This design was run with a modified .lib file in place of the original IHP SG13G2 PDK's. Gate delays, capacitances and power were changed (see the excerpt below), so these are not the results of the original IHP SG13G2. The PDK's .lef, .gds and wire RC files are unchanged.

## config.mk

```make
export PLATFORM = ihp-sg13g2
export DESIGN_NAME = multicycle_ctrl_fsm
export DESIGN_NICKNAME = d
export VERILOG_FILES = /design/src/rtl/multicycle_ctrl_fsm.sv
export SDC_FILE = /design/constraint.sdc
export NUM_CORES = 1
export LEC_CHECK = 0
export BUFFER_PORTS_ARGS = -buffer_cell sg13g2_buf_2
export CELL_PAD_IN_SITES_DETAIL_PLACEMENT = 0
export CELL_PAD_IN_SITES_GLOBAL_PLACEMENT = 1
export CORE_AREA = 24 24 87 90
export DETAILED_ROUTE_END_ITERATION = 8
export DIE_AREA = 0 0 111 114
export GPL_ROUTABILITY_DRIVEN = 0
export HOLD_SLACK_MARGIN = 0.12
export LIB_FILES = /design/modified/sg13g2_stdcell_typ_1p20V_25C.lib
export PLACE_DENSITY = 0.65
export SETUP_SLACK_MARGIN = 0.5
export SKIP_CTS_REPAIR_TIMING = 1
export SYNTH_ARGS = -nofsm -noshare
export SYNTH_HDL_FRONTEND = slang
export SYNTH_SLANG_ARGS = --single-unit
export TNS_END_PERCENT = 10
```

## constraint.sdc

```tcl
create_clock -name CLK -period 0.95 [get_ports CLK]
set_clock_uncertainty 0.2 [all_clocks]
set_input_delay 0.095 -clock CLK [delete_from_list [all_inputs] [get_ports CLK]]
set_output_delay 0.095 -clock CLK [all_outputs]
set_load 0.01 [all_outputs]
```

## src/rtl/multicycle_ctrl_fsm.sv

```systemverilog
// Main control FSM of the multicycle core: sequences fetch/decode/execute and
// issues datapath selects plus the PCS/RegW/MemW/FlagW requests to the condition unit.
module multicycle_ctrl_fsm #(
    parameter bit FETCH_WAIT_EN = 1'b1
) (
    input  logic       CLK,
    input  logic       Reset,
    input  logic [1:0] Op,
    input  logic [5:0] Funct,
    input  logic [3:0] Rd,
    input  logic       MemReady,
    output logic [3:0] State,
    output logic       IRWrite,
    output logic       NextPC,
    output logic       AdrSrc,
    output logic [1:0] ResultSrc,
    output logic [1:0] ALUSrcA,
    output logic [1:0] ALUSrcB,
    output logic [1:0] ALUControl,
    output logic       PCS,
    output logic       RegW,
    output logic       MemW,
    output logic [1:0] FlagW
);

    typedef enum logic [3:0] {
        S_FETCH  = 4'd0,
        S_DECODE = 4'd1,
        S_MEMADR = 4'd2,
        S_MEMRD  = 4'd3,
        S_MEMWB  = 4'd4,
        S_MEMWR  = 4'd5,
        S_EXECR  = 4'd6,
        S_EXECI  = 4'd7,
        S_ALUWB  = 4'd8,
        S_BRANCH = 4'd9
    } state_t;

    localparam logic [1:0] ALU_ADD = 2'b00;
    localparam logic [1:0] ALU_SUB = 2'b01;
    localparam logic [1:0] ALU_AND = 2'b10;
    localparam logic [1:0] ALU_ORR = 2'b11;

    state_t     state;
    logic       mem_ready;
    logic [3:0] cmd;
    logic       is_cmp;
    logic       set_flags;
    logic       pc_is_dest;
    logic [1:0] alu_dec;

    assign State      = state;
    assign mem_ready  = FETCH_WAIT_EN ? MemReady : 1'b1;
    assign cmd        = Funct[4:1];
    assign set_flags  = Funct[0];
    assign is_cmp     = (cmd == 4'b1010);
    assign pc_is_dest = (Rd == 4'b1111);

    always_comb begin
        case (cmd)
            4'b0100: alu_dec = ALU_ADD;
            4'b0010: alu_dec = ALU_SUB;
            4'b0000: alu_dec = ALU_AND;
            4'b1100: alu_dec = ALU_ORR;
            4'b1010: alu_dec = ALU_SUB;
            default: alu_dec = ALU_ADD;
        endcase
    end

    // Unused encodings (10-15) fall into the default arm and recover to FETCH.
    always_ff @(posedge CLK) begin
        if (Reset) begin
            state <= S_FETCH;
        end else begin
            case (state)
                S_FETCH:  state <= mem_ready ? S_DECODE : S_FETCH;
                S_DECODE: begin
                    case (Op)
                        2'b01:   state <= S_MEMADR;
                        2'b00:   state <= Funct[5] ? S_EXECI : S_EXECR;
                        2'b10:   state <= S_BRANCH;
                        default: state <= S_FETCH;
                    endcase
                end
                S_MEMADR: state <= Funct[0] ? S_MEMRD : S_MEMWR;
                S_MEMRD:  state <= mem_ready ? S_MEMWB : S_MEMRD;
                S_MEMWB:  state <= S_FETCH;
                S_MEMWR:  state <= mem_ready ? S_FETCH : S_MEMWR;
                S_EXECR,
                S_EXECI:  state <= is_cmp ? S_FETCH : S_ALUWB;
                S_ALUWB:  state <= S_FETCH;
                S_BRANCH: state <= S_FETCH;
                default:  state <= S_FETCH;
            endcase
        end
    end

    // Outputs follow the current state and instruction fields; Reset masks every strobe.
    always_comb begin
        IRWrite    = 1'b0;
        NextPC     = 1'b0;
        AdrSrc     = 1'b0;
        ResultSrc  = 2'd0;
        ALUSrcA    = 2'd0;
        ALUSrcB    = 2'd0;
        ALUControl = ALU_ADD;
        PCS        = 1'b0;
        RegW       = 1'b0;
        MemW       = 1'b0;
        FlagW      = 2'b00;
        case (state)
            S_FETCH: begin
                ALUSrcA   = 2'd1;
                ALUSrcB   = 2'd2;
                ResultSrc = 2'd2;
                IRWrite   = mem_ready;
                NextPC    = mem_ready;
            end
            S_DECODE: begin
                ALUSrcA   = 2'd1;
                ALUSrcB   = 2'd2;
                ResultSrc = 2'd2;
            end
            S_MEMADR: begin
                ALUSrcB = 2'd1;
            end
            S_MEMRD: begin
                AdrSrc = 1'b1;
            end
            S_MEMWB: begin
                ResultSrc = 2'd1;
                RegW      = 1'b1;
                PCS       = pc_is_dest;
            end
            S_MEMWR: begin
                AdrSrc = 1'b1;
                MemW   = 1'b1;
            end
            S_EXECR,
            S_EXECI: begin
                ALUSrcB    = (state == S_EXECI) ? 2'd1 : 2'd0;
                ALUControl = alu_dec;
                if (is_cmp) begin
                    FlagW = 2'b11;
                end else begin
                    FlagW[1] = set_flags;
                    FlagW[0] = set_flags && (alu_dec == ALU_ADD || alu_dec == ALU_SUB);
                end
            end
            S_ALUWB: begin
                RegW = 1'b1;
                PCS  = pc_is_dest;
            end
            S_BRANCH: begin
                ALUSrcB   = 2'd1;
                ResultSrc = 2'd2;
                PCS       = 1'b1;
            end
            default: ;
        endcase
        if (Reset) begin
            IRWrite = 1'b0;
            NextPC  = 1'b0;
            RegW    = 1'b0;
            MemW    = 1'b0;
            PCS     = 1'b0;
            FlagW   = 2'b00;
        end
    end

endmodule

```

## ihp-sg13g2_excerpts/config.mk

```make
# Excerpt of ihp-sg13g2/config.mk
# A value set with ?= is a default, which the design's own settings replace.
export DONT_USE_CELLS += \
sg13g2_lgcp_1 \
sg13g2_sighold \
sg13g2_slgcp_1 \
sg13g2_dfrbp_2
export MIN_ROUTING_LAYER    ?= Metal2
export MAX_ROUTING_LAYER    ?= Metal5
```

## ihp-sg13g2_excerpts/tech.lef

```lef
# Excerpt of ihp-sg13g2/lef/sg13g2_tech.lef
LAYER Metal2
  TYPE ROUTING ;
  DIRECTION VERTICAL ;
  PITCH 0.48 ;
  WIDTH 0.20 ;
END Metal2
LAYER Metal3
  TYPE ROUTING ;
  DIRECTION HORIZONTAL ;
  PITCH 0.42 ;
  WIDTH 0.20 ;
END Metal3
LAYER Metal4
  TYPE ROUTING ;
  DIRECTION VERTICAL ;
  PITCH 0.48 ;
  WIDTH 0.20 ;
END Metal4
LAYER Metal5
  TYPE ROUTING ;
  DIRECTION HORIZONTAL ;
  PITCH 0.42 ;
  WIDTH 0.20 ;
END Metal5
# Excerpt of ihp-sg13g2/lef/sg13g2_stdcell.lef
SITE CoreSite
  CLASS CORE ;
  SIZE 0.48 BY 3.78 ;
END CoreSite
```

## ihp-sg13g2_excerpts/setRC.tcl

```tcl
# Excerpt of ihp-sg13g2/setRC.tcl
# Resistance in kohm and capacitance in pF, per um of wire. Final timing uses extracted values instead.
set_layer_rc -layer Metal2 -resistance 2.53519E-03 -capacitance 1.69121E-04
set_layer_rc -layer Metal3 -resistance 1.54329E-03 -capacitance 1.82832E-04
set_layer_rc -layer Metal4 -resistance 6.31424E-04 -capacitance 1.66454E-04
set_layer_rc -layer Metal5 -resistance 6.84051E-04 -capacitance 8.57431E-05
set_wire_rc -signal -resistance 2.07259E-03 -capacitance 1.73072E-04
set_wire_rc -clock -resistance 2.48603E-03 -capacitance 1.44812E-04
```

## ihp-sg13g2_excerpts/modified/cells.lib

```liberty
/* Modified .lib (not the original IHP SG13G2 values) */
/* Excerpt of the modified library that the flow read. Cells: for some kinds of gate, the type with
   the most total area after synthesis of the first run. Some cells of the worst setup path after
   layout of the first run are included. Some of that path's arcs have their delay table, with only
   the index points near the path's slews and loads. Further tables are examples, with their first
   few index points only. Everything else is left out. */
/* /design/modified/sg13g2_stdcell_typ_1p20V_25C.lib (modified) */
library (sg13g2_stdcell_typ_1p20V_25C) {
  delay_model : table_lookup;
  capacitive_load_unit (1,pf);
  leakage_power_unit : "1pW";
  time_unit : "1ns";
  voltage_unit : "1V";
  nom_voltage : 1.2;
  power_lut_template (POWER_7x7ds1) {
    variable_1 : input_transition_time;
    variable_2 : total_output_net_capacitance;
  }
  lu_table_template (TIMING_DELAY_7x7ds1) {
    variable_1 : input_net_transition;
    variable_2 : total_output_net_capacitance;
  }
  power_lut_template (passive_POWER_7x1ds1) {
    variable_1 : input_transition_time;
  }
  cell (sg13g2_a21oi_1) {
    area : 9.072;
    cell_leakage_power : 217.506;
    pin (Y) {
      direction : "output";
      function : "!((A1*A2)+B1)";
      timing () {
        related_pin : "A1";
        timing_sense : negative_unate;
        timing_type : combinational;
        cell_rise (TIMING_DELAY_7x7ds1) {
          index_1 ("0.0186, 0.0966, 0.174");
          index_2 ("0.001, 0.0234, 0.039");
          values ( \
            "0.0464411, 0.176916, 0.266049", \
            "0.0719213, 0.20905, 0.298603", \
            "0.0858692, 0.236067, 0.326759" \
          );
        }
      }
      internal_power () {
        related_pin : "B1";
        rise_power (POWER_7x7ds1) {
          index_1 ("0.0186, 0.0966");
          index_2 ("0.001, 0.0234, 0.039");
          values ( \
            "0.00200635, 0.00240666, 0.00236973", \
            "0.00195317, 0.00218401, 0.00222698" \
          );
        }
      }
    }
    pin (A1) {
      direction : "input";
      capacitance : 0.0037674;
      rise_capacitance : 0.0037324;
      fall_capacitance : 0.0038024;
    }
    pin (A2) {
      direction : "input";
      capacitance : 0.00381186;
      rise_capacitance : 0.00386977;
      fall_capacitance : 0.00375395;
    }
    pin (B1) {
      direction : "input";
      capacitance : 0.00359786;
      rise_capacitance : 0.003686;
      fall_capacitance : 0.00350974;
    }
  }
  cell (sg13g2_and2_1) {
    area : 9.072;
    cell_leakage_power : 165.132;
    pin (X) {
      direction : "output";
      function : "(A*B)";
      timing () {
        related_pin : "A";
        timing_sense : positive_unate;
        timing_type : combinational;
        cell_rise (TIMING_DELAY_7x7ds1) {
          index_1 ("0.0186, 0.0966");
          index_2 ("0.001, 0.0234");
          values ( \
            "0.0775681, 0.158046", \
            "0.11523, 0.196847" \
          );
        }
      }
    }
    pin (A) {
      direction : "input";
      capacitance : 0.00312735;
      rise_capacitance : 0.00312958;
      fall_capacitance : 0.00312511;
    }
    pin (B) {
      direction : "input";
      capacitance : 0.00311943;
      rise_capacitance : 0.00318508;
      fall_capacitance : 0.00305377;
    }
  }
  cell (sg13g2_buf_2) {
    area : 9.072;
    pin (X) {
      direction : "output";
      function : "A";
      timing () {
        related_pin : "A";
        timing_sense : positive_unate;
        timing_type : combinational;
        cell_rise (TIMING_DELAY_7x7ds1) {
          index_1 ("0.0186, 0.0966, 0.174");
          index_2 ("0.001, 0.0468");
          values ( \
            "0.0745708, 0.167849", \
            "0.124366, 0.219082", \
            "0.156585, 0.253271" \
          );
        }
      }
    }
    pin (A) {
      direction : "input";
      capacitance : 0.00330027;
      rise_capacitance : 0.00335538;
      fall_capacitance : 0.00324516;
    }
  }
  cell (sg13g2_buf_8) {
    area : 23.5872;
    cell_leakage_power : 1302.26;
    pin (X) {
      direction : "output";
      function : "A";
    }
    pin (A) {
      direction : "input";
      capacitance : 0.0107929;
      rise_capacitance : 0.0109732;
      fall_capacitance : 0.0106126;
    }
  }
  cell (sg13g2_dfrbpq_1) {
    area : 48.9888;
    cell_leakage_power : 684.091;
    pin (Q) {
      direction : "output";
      function : "IQ";
    }
    pin (CLK) {
      direction : "input";
      capacitance : 0.00246502;
      rise_capacitance : 0.00264272;
      fall_capacitance : 0.00225769;
      internal_power () {
        rise_power (passive_POWER_7x1ds1) {
          index_1 ("0.0186, 0.0966");
          values ( \
            "0.00916884, 0.00884821" \
          );
        }
      }
    }
    pin (D) {
      direction : "input";
      capacitance : 0.00126346;
      rise_capacitance : 0.00125448;
      fall_capacitance : 0.00127245;
    }
    pin (RESET_B) {
      direction : "input";
      capacitance : 0.00452713;
      rise_capacitance : 0.00453597;
      fall_capacitance : 0.00451976;
    }
    ff (IQ,IQN) {
      clear : "RESET_B'";
      clocked_on : "CLK";
      next_state : "D";
    }
  }
  cell (sg13g2_dfrbpq_2) {
    area : 50.8032;
    pin (Q) {
      direction : "output";
      function : "IQ";
      timing () {
        related_pin : "CLK";
        timing_sense : non_unate;
        timing_type : rising_edge;
        cell_rise (TIMING_DELAY_7x7ds1) {
          index_1 ("0.0186, 0.0966");
          index_2 ("0.001, 0.0468");
          values ( \
            "0.125609, 0.179434", \
            "0.153771, 0.207589" \
          );
        }
      }
    }
    pin (CLK) {
      direction : "input";
      capacitance : 0.00247336;
      rise_capacitance : 0.00265137;
      fall_capacitance : 0.00226568;
    }
    pin (D) {
      direction : "input";
      capacitance : 0.00126672;
      rise_capacitance : 0.00125786;
      fall_capacitance : 0.00127558;
    }
    pin (RESET_B) {
      direction : "input";
      capacitance : 0.00456634;
      rise_capacitance : 0.00457556;
      fall_capacitance : 0.00455866;
    }
    ff (IQ,IQN) {
      clear : "RESET_B'";
      clocked_on : "CLK";
      next_state : "D";
    }
  }
  cell (sg13g2_inv_2) {
    area : 7.2576;
    cell_leakage_power : 292.218;
    pin (Y) {
      direction : "output";
      function : "!(A)";
      timing () {
        related_pin : "A";
        timing_sense : negative_unate;
        timing_type : combinational;
        cell_rise (TIMING_DELAY_7x7ds1) {
          index_1 ("0.0186, 0.0966, 0.174");
          index_2 ("0.001, 0.0468");
          values ( \
            "0.0175242, 0.0826161", \
            "0.0329902, 0.124182", \
            "0.0405, 0.156903" \
          );
        }
      }
    }
    pin (A) {
      direction : "input";
      capacitance : 0.0070936;
      rise_capacitance : 0.0072205;
      fall_capacitance : 0.00696669;
    }
  }
  cell (sg13g2_nand2_1) {
    area : 7.2576;
    cell_leakage_power : 142.992;
    pin (Y) {
      direction : "output";
      function : "!(A*B)";
    }
    pin (A) {
      direction : "input";
      capacitance : 0.00294365;
      rise_capacitance : 0.00298619;
      fall_capacitance : 0.0029011;
    }
    pin (B) {
      direction : "input";
      capacitance : 0.00303768;
      rise_capacitance : 0.00315795;
      fall_capacitance : 0.0029174;
    }
  }
  cell (sg13g2_nand2_2) {
    area : 10.8864;
    pin (Y) {
      direction : "output";
      function : "!(A*B)";
      timing () {
        related_pin : "A";
        timing_sense : negative_unate;
        timing_type : combinational;
        cell_fall (TIMING_DELAY_7x7ds1) {
          index_1 ("0.0186, 0.0966, 0.174");
          index_2 ("0.001, 0.0468, 0.078");
          values ( \
            "0.0269262, 0.124632, 0.189135", \
            "0.0472043, 0.164788, 0.230075", \
            "0.0586456, 0.199668, 0.26896" \
          );
        }
      }
    }
    pin (A) {
      direction : "input";
      capacitance : 0.00570345;
      rise_capacitance : 0.0057979;
      fall_capacitance : 0.00560901;
    }
    pin (B) {
      direction : "input";
      capacitance : 0.00582739;
      rise_capacitance : 0.00607136;
      fall_capacitance : 0.00558343;
    }
  }
  cell (sg13g2_nor3_1) {
    area : 9.072;
    cell_leakage_power : 156.889;
    pin (Y) {
      direction : "output";
      function : "!(A+B+C)";
      internal_power () {
        related_pin : "C";
        rise_power (POWER_7x7ds1) {
          index_1 ("0.0186, 0.0966");
          index_2 ("0.001, 0.0234");
          values ( \
            "0.00397266, 0.00440965", \
            "0.00379213, 0.00412274" \
          );
        }
      }
    }
    pin (A) {
      direction : "input";
      capacitance : 0.00298087;
      rise_capacitance : 0.00294043;
      fall_capacitance : 0.0030213;
    }
    pin (B) {
      direction : "input";
      capacitance : 0.00299204;
      rise_capacitance : 0.00298252;
      fall_capacitance : 0.00300156;
    }
    pin (C) {
      direction : "input";
      capacitance : 0.00286977;
      rise_capacitance : 0.00294642;
      fall_capacitance : 0.00279313;
    }
  }
  cell (sg13g2_nor4_2) {
    area : 21.7728;
    pin (Y) {
      direction : "output";
      function : "!(A+B+C+D)";
      timing () {
        related_pin : "D";
        timing_sense : negative_unate;
        timing_type : combinational;
        cell_rise (TIMING_DELAY_7x7ds1) {
          index_1 ("0.0186, 0.0966");
          index_2 ("0.001, 0.0468");
          values ( \
            "0.0535487, 0.292326", \
            "0.074422, 0.314357" \
          );
        }
      }
    }
    pin (A) {
      direction : "input";
      capacitance : 0.00570129;
      rise_capacitance : 0.00563543;
      fall_capacitance : 0.00576715;
    }
    pin (B) {
      direction : "input";
      capacitance : 0.00565999;
      rise_capacitance : 0.00564281;
      fall_capacitance : 0.00567715;
    }
    pin (C) {
      direction : "input";
      capacitance : 0.00561534;
      rise_capacitance : 0.00564315;
      fall_capacitance : 0.00558753;
    }
    pin (D) {
      direction : "input";
      capacitance : 0.00547863;
      rise_capacitance : 0.00566149;
      fall_capacitance : 0.00529577;
    }
  }
  cell (sg13g2_o21ai_1) {
    area : 9.072;
    cell_leakage_power : 221.62;
    pin (Y) {
      direction : "output";
      function : "!((A1+A2)*B1)";
      timing () {
        related_pin : "A1";
        timing_sense : negative_unate;
        timing_type : combinational;
        cell_rise (TIMING_DELAY_7x7ds1) {
          index_1 ("0.0186, 0.0966");
          index_2 ("0.001, 0.0234");
          values ( \
            "0.0594889, 0.199028", \
            "0.08486, 0.227868" \
          );
        }
      }
    }
    pin (A1) {
      direction : "input";
      capacitance : 0.00337155;
      rise_capacitance : 0.00346418;
      fall_capacitance : 0.00327892;
    }
    pin (A2) {
      direction : "input";
      capacitance : 0.0033406;
      rise_capacitance : 0.00352754;
      fall_capacitance : 0.00315366;
    }
    pin (B1) {
      direction : "input";
      capacitance : 0.00320963;
      rise_capacitance : 0.00329962;
      fall_capacitance : 0.00311964;
    }
  }
  cell (sg13g2_or2_1) {
    area : 9.072;
    pin (X) {
      direction : "output";
      function : "(A+B)";
      timing () {
        related_pin : "A";
        timing_sense : positive_unate;
        timing_type : combinational;
        cell_fall (TIMING_DELAY_7x7ds1) {
          index_1 ("0.0186, 0.0966");
          index_2 ("0.001, 0.0234");
          values ( \
            "0.0816009, 0.138491", \
            "0.107437, 0.165051" \
          );
        }
      }
    }
    pin (A) {
      direction : "input";
      capacitance : 0.00318469;
      rise_capacitance : 0.0031725;
      fall_capacitance : 0.00319687;
    }
    pin (B) {
      direction : "input";
      capacitance : 0.00296328;
      rise_capacitance : 0.00303016;
      fall_capacitance : 0.0028964;
    }
  }
  cell (sg13g2_or3_1) {
    area : 12.7008;
    cell_leakage_power : 196.296;
    pin (X) {
      direction : "output";
      function : "(A+B+C)";
    }
    pin (A) {
      direction : "input";
      capacitance : 0.00334656;
      rise_capacitance : 0.0033602;
      fall_capacitance : 0.00333292;
    }
    pin (B) {
      direction : "input";
      capacitance : 0.00326064;
      rise_capacitance : 0.00330805;
      fall_capacitance : 0.00321324;
    }
    pin (C) {
      direction : "input";
      capacitance : 0.00309997;
      rise_capacitance : 0.00322421;
      fall_capacitance : 0.00297575;
    }
  }
  cell (sg13g2_tiehi) {
    area : 7.2576;
    cell_leakage_power : 76.0666;
    pin (L_HI) {
      direction : "output";
      function : "1";
    }
  }
  cell (sg13g2_xnor2_1) {
    area : 14.5152;
    cell_leakage_power : 297.994;
    pin (Y) {
      direction : "output";
      function : "!(A^B)";
      timing () {
        related_pin : "A";
        timing_sense : non_unate;
        timing_type : combinational;
        cell_rise (TIMING_DELAY_7x7ds1) {
          index_1 ("0.0186, 0.0966");
          index_2 ("0.001, 0.0234");
          values ( \
            "0.0543961, 0.186415", \
            "0.0819378, 0.218583" \
          );
        }
      }
    }
    pin (A) {
      direction : "input";
      capacitance : 0.00528448;
      rise_capacitance : 0.00531568;
      fall_capacitance : 0.00525328;
    }
    pin (B) {
      direction : "input";
      capacitance : 0.00478301;
      rise_capacitance : 0.00480303;
      fall_capacitance : 0.00476299;
    }
  }
}
```

# results with the modified .lib
== The excerpt's cells in the synthesized netlist of the first run ==
{| class="wikitable"
|+ Cells by type
! cell !! number !! area of all instances (um^2)
|-
| dfrbpq_1 || 4 || 196.0
|-
| a21oi_1 || 10 || 90.7
|-
| nor3_1 || 9 || 81.6
|-
| or3_1 || 4 || 50.8
|-
| nor4_2 || 2 || 43.5
|-
| o21ai_1 || 4 || 36.3
|-
| buf_8 || 1 || 23.6
|-
| nand2_1 || 3 || 21.8
|-
| or2_1 || 2 || 18.1
|-
| inv_2 || 2 || 14.5
|-
| xnor2_1 || 1 || 14.5
|-
| nand2_2 || 1 || 10.9
|-
| and2_1 || 1 || 9.1
|-
| tiehi || 1 || 7.3
|-
| other types (15) || 31 || 288.4
|-
| total || 76 || 907.1
|}

== Worst setup path after layout of the first run, arc by arc ==
Extracted parasitics: loads include the wires, and delays are computed at the effective capacitance, not at the whole load.

* Path type: register to output
* Launch clock arrival: 0.1894 ns

{| class="wikitable"
|+ Arcs
! cell !! timing arc !! edges !! input wire delay (ns) !! input transition (ns) !! output load (pF) !! arc delay (ns) !! output arrival (ns)
|-
| dfrbpq_2 || CLK->Q || rise->rise || 0.0000 || 0.0382 || 0.0234 || 0.1589 || 0.3482
|-
| nor2b_2 || B_N->Y || rise->rise || 0.0002 || 0.0444 || 0.0198 || 0.1261 || 0.4745
|-
| nand2_2 || A->Y || rise->fall || 0.0003 || 0.0854 || 0.0095 || 0.0656 || 0.5404
|-
| or2_1 || A->X || fall->fall || 0.0001 || 0.0486 || 0.0103 || 0.1153 || 0.6558
|-
| nor4_2 || D->Y || fall->rise || 0.0001 || 0.0423 || 0.0055 || 0.0832 || 0.7390
|-
| buf_2 || A->X || rise->rise || 0.0000 || 0.0930 || 0.0138 || 0.1484 || 0.8875
|}

* Arrival: 0.8877 ns
* Data required time: 0.6550 ns
* Setup slack: -0.2327 ns

# results with the modified .lib
==> metrics.txt, run 1 <==
Metal3 GRT Util=under 10%; count of cell types in the netlist=29; CTS Buffer Depth=2; crit-path max FO=4; Initial DRC Count=26; failing checks=negative hold slack, negative setup slack; Critical Path RT=0.65 ns; Metal3 WL=1.490 mm; die width=111 um; post-route insts no fill=133; Max Clock Freq=0.8455 GHz; Worst Tran Pin Value=between 0.1 and 0.15 ns; largest net degree at the start of global routing=9; Metal2 Use GR=7.752%; fill count=277; Fin. Hold Viols=4; #FFs+latches synth=4; # DRC=0; Remaining Overflow, GRT=0; Syn. warnings=1; Max Slew Vio Count=0; RSZ-0062 raised after global routing=yes; Metal4 wire length=56 um; Period Utilization, post-route=124.5%; Critical Path End Type=output port; Tmin final=about 1.2 ns; Global Route Usage Sum=around 3.4%; I/O Buffers=33; chip height=~110 um; Root Driver=buf_2; CTS Sinks=4; pins over their fanout limit=0; worst rel slew slack=between 90% and 100%; Tapcell Cnt=0; CTS tree=done; area grow syn2layout=62.60%; Area contributors post-synth=dfrbpq_1, a21oi_1, nor3_1; routed vias=around 700; Total Routed Length=3.064 mm; wire length on Metal2=1.516 mm; PnR worst setup slack=-0.2327 ns; row count=16; I/O pins=35; DR vias/cell=5.383; # diodes=0; clock latency on the worst-skew pair=about 0.19 ns; design area=between 1000 and 1500 um^2; share of cells above drive strength 1=42.86%; routed len/inst=around 23 um; most frequent cells in the layout=buf_2, buf_1, a21oi_1; cell area after synthesis=around 900 um^2; final hold slack=-0.07588 ns; ANT nets after route=0; CTS buffer count=3; vias in the first global route=733; sequential area share after synthesis=21.60%; most common cell after layout, fill and taps aside=buf_2; max FFs per register=4; gr busiest metal=Metal2; Cell Pwr Density=388.2 nW/um^2; top-area cell type share of the netlist area=21.60%; Synth Instances=76; Total Nets Final=150; class of the tightest hold or removal check=primary input to flip-flop; setup_tns=-2.893 ns; first-pass GRT wire length=between 4 and 5 mm; post-place instance area=between 1000 and 1500 um^2; initial antenna violation count=0; MaxCap Viol Count=0; CP Data Arrival Time=0.89 ns; # H-tree levels=1; startpoint types=flip-flop; status=finished with violations; Die Area=12,650 um^2; Avg Cell Area, Syn=11.94 um^2; Peak VDD IR=2.547 mV; drt first pass iters=4; Placed Cells=126; Final Setup Violations=19; DP HPWL=2.665 mm; Clock transition at path regs=0.04 ns; Static Leak=205.6 nW; total core area=3803 um^2; Worst Path Class, Setup=flip-flop to output port; Initial Util=23.85%; Synth Flop Type=dfrbpq_1; total power draw=around 570 uW; GR Layer Usage Metal4=0%; cell taking the most area after synthesis=dfrbpq_1
## cell type report
type,count,area (um^2),share of cell area (%)
multi-input combinational,61,645.9,43.79
timing repair buffer,56,526.2,35.67
sequential,4,203.2,13.78
inverter,4,36.29,2.460
tie,5,36.29,2.460
clock buffer,3,27.22,1.845
## metal layers
layer   vias to the layer above  share of wire (%)
Metal4                        0                1.8
Metal5                        -                  0
Metal2                      325                 49
Metal1                      381                  -
Metal3                       10                 49
## worst max-delay path: stages (launching register included)
cell      delay (ns)
dfrbpq_2        0.16
nor2b_2         0.13
nand2_2         0.07
or2_1           0.12
nor4_2          0.08
buf_2           0.15
## path summary, 6_finish.rpt
path / start / end / slack, ns / cells past startpoint
max: State[2]$_SDFF_PP0_ / ALUControl[1] / -0.23 / 5
min: Op[1] / State[3]$_SDFF_PP0_ / -0.08 / 3
max reg2reg: State[2]$_SDFF_PP0_ / State[2]$_SDFF_PP0_ / -0.03 / 6
min reg2reg: State[0]$_SDFF_PP0_ / State[0]$_SDFF_PP0_ / 0.19 / 4
## power breakdown
| group | internal, mW | total, mW | switching [mW] |
|---|---|---|---|
| logic | 0.126 | 0.228 | 0.101 |
| registers | 0.201 | 0.213 | 0.0119 |
| clock network | 0.0884 | 0.132 | 0.0430 |
| total | 0.416 | 0.573 | 0.156 |
## Yosys cell counts (2+ instances only)
| library cell | instances |
|---|---|
| nor4_1 | 3 |
| nand3_1 | 2 |
| nor4_2 | 2 |
| o21ai_1 | 4 |
| a21oi_1 | 10 |
| buf_1 | 3 |
| nor2_1 | 6 |
| inv_2 | 2 |
| or3_1 | 4 |
| or2_1 | 2 |
| nor2b_1 | 4 |
| a22oi_1 | 2 |
| dfrbpq_1 | 4 |
| inv_1 | 2 |
| nor3_1 | 9 |
| nand2b_1 | 2 |
| nand2_1 | 3 |
## stage by stage
step | worst slack (ns) | utilization, %
2_1_floorplan | -0.03781 | -
3_3_place_gp | -0.07747 | 35.35
3_5_place_dp | -0.1018 | 35.35
4_1_cts | -0.3170 | 36.07
5_1_grt | -0.3146 | 38.79
6_report | -0.2327 | 38.79
## kinds of logic (layout without fill, tap and decap cells)
family          Yosys count  in the layout  synth area share, %
simple gates             43             43                48.00
compound gates           17             17                17.79
buf+inv                   9             63                9.401
flops                     4              4                21.60
other cells               2              5                1.600
xor+xnor                  1              1                1.600
Note: power is estimated with default switching activity, not from simulation.
==> run 2, diff against run 1 <==
Settings changed: SKIP_LAST_GASP from default to 1.
# results with the modified .lib
==> metrics.txt, run 2 (synthesis results as in run 1) <==
PnR worst setup slack=-0.2312 ns (+0.001512 ns); initial antenna violation count=0 (unchanged); Total Nets Final=150 (unchanged); Metal3 WL=1.510 mm (+1.3%); Clk pwr share=23.6% (+0.6 points); class of the tightest hold or removal check=primary input to flip-flop; CTS Buffer Depth=2 (unchanged); CTS tree=done; Cell Pwr Density=391.2 nW/um^2 (+0.77%); crit-path max FO=4 (unchanged); switching share of power=27.56% (+0.28 points); total core area=3803 um^2 (unchanged); Tmin final=1.181 ns (-0.001512 ns); clock latency on the worst-skew pair=0.19 ns (about the same); Max Slew Vio Count=0 (unchanged); switching pwr=153.5 uW (-1.7%); wire length on Metal2=1.504 mm (-0.79%); post-place instance area=1344 um^2 (unchanged); Initial Util=23.85% (unchanged); pre-CTS setup slack=-0.1018 ns (unchanged); drt first pass iters=4 (unchanged); worst rel slew slack=94.29% (about the same); Metal4 wire length=21 um (-63%); CTS Sinks=4 (unchanged); CTS buffer count=3 (unchanged); die width=111 um (unchanged); Internal=403.4 uW (-3.1%); most frequent cells in the layout=buf_2, buf_1, a21oi_1; RSZ-0062 raised after global routing=yes; chip height=114 um (unchanged); Max Clock Freq=0.8466 GHz (+0.13%); design area=1424 um^2 (-3.4%); MaxCap Viol Count=0 (unchanged); ANT nets after route=0 (unchanged); Multi-input gate area=629.6 um^2 (-2.5%); # H-tree levels=1 (unchanged); share of cells above drive strength 1=38.35% (-4.5 points); Global Route Usage Sum=3.402% (unchanged); status=finished with violations; area occupied by registers=199.6 um^2 (-1.8%); pins over their fanout limit=0 (unchanged); Critical Path End Type=output port; most common cell after layout, fill and taps aside=buf_2; Final Core Density=37.45% (-1.3 points); Static Leak=208.1 nW (+1.2%); Worst Path Class, Setup=flip-flop to output port; startpoint types=flip-flop; Period Utilization, post-route=124.3% (-0.16 points); I/O pins=35 (unchanged); Root Driver=buf_2; Remaining Overflow, GRT=0 (unchanged); # diodes=0 (unchanged); final hold slack=-0.07567 ns (+0.0002136 ns); Worst Tran Pin Value=0.1432 ns (+0.0007670 ns); vias in the first global route=733 (unchanged); Comb pwr share=38.4% (-1.4 points); Die Area=12,650 um^2 (unchanged); Clock transition at path regs=0.04 ns (about the same); Fin. Hold Viols=4 (unchanged); Tapcell Cnt=0 (unchanged); routed vias=708 (-1.1%); CP Data Arrival Time=0.89 ns (about the same); row count=16 (unchanged); I/O Buffers=33 (unchanged); register share of total power=38.0% (+0.8 points); area grow syn2layout=57.00%; first-pass GRT wire length=4.586 mm (unchanged); routed len/inst=22.83 um (-0.91%); Critical Path RT=0.65 ns (about the same); fill count=275 (-0.72%); Total Routed Length=3.036 mm (-0.91%); Initial DRC Count=30 (+15%); # DRC=0 (unchanged); failing checks=negative hold slack, negative setup slack; DR vias/cell=5.323 (-1.1%); largest net degree at the start of global routing=9 (unchanged); max FFs per register=4 (unchanged); Peak VDD IR=3.055 mV (+20%); DP HPWL=2.665 mm (unchanged); Final Setup Violations=20 (+1)
-- run 2: through the flow --
stage	TNS, ns	total power, mW	hold slack [ns]	instances
floorplan	-0.03781	0.3124	-0.01144	79
global placement	-0.3306	0.4168	0.1178	126
detailed placement	-0.4675	0.4184	0.1221	126
CTS	-3.686	0.5539	-0.07971	129
global route	-4.892	0.5970	-0.08193	133
finish	-3.171	0.5571	-0.07567	133
-- run 2: final timing paths --
check                           start             endpoint  slack [ns]  cells after the start
setup / recovery  State[2]$_SDFF_PP0_        ALUControl[1]       -0.23                      5
hold / removal                  Op[1]  State[3]$_SDFF_PP0_       -0.08                      3
setup reg to reg  State[2]$_SDFF_PP0_  State[2]$_SDFF_PP0_       -0.03                      6
hold reg to reg   State[0]$_SDFF_PP0_  State[0]$_SDFF_PP0_        0.19                      4
-- run 2: layout make-up --
cell class / count / area share [%]
Inverter: 4 / 2.548
Sequential cell: 4 / 14.01
Tie cell: 5 / 2.548
Clock buffer: 3 / 1.911
Multi-Input combinational cell: 61 / 44.20
Timing Repair Buffer: 56 / 34.78
-- run 2: routing by layer --
metal   part of all wire (%)  track usage [%]
Metal3                    50            6.053
Metal5                     0                0
Metal4                  0.69                0
Metal2                    50            7.752
-- run 2: worst max-delay path: stages, from the launching register on --
cell and delay (ns):
dfrbpq_2 0.16, nor2b_2 0.12, nand2_2 0.07, or2_1 0.12, nor4_2 0.08, buf_2 0.15
-- run 2: power groups by stage --
| stage | sequential [mW] | combinational, mW | clock, mW |
|---|---|---|---|
| 3_5_place_dp | 0.212 | 0.206 | 0 |
| 5_1_grt | 0.213 | 0.234 | 0.150 |
| 2_1_floorplan | 0.215 | 0.0978 | 0 |
| 4_1_cts | 0.210 | 0.207 | 0.137 |
| 3_3_place_gp | 0.212 | 0.205 | 0 |
| 6_report | 0.212 | 0.214 | 0.131 |
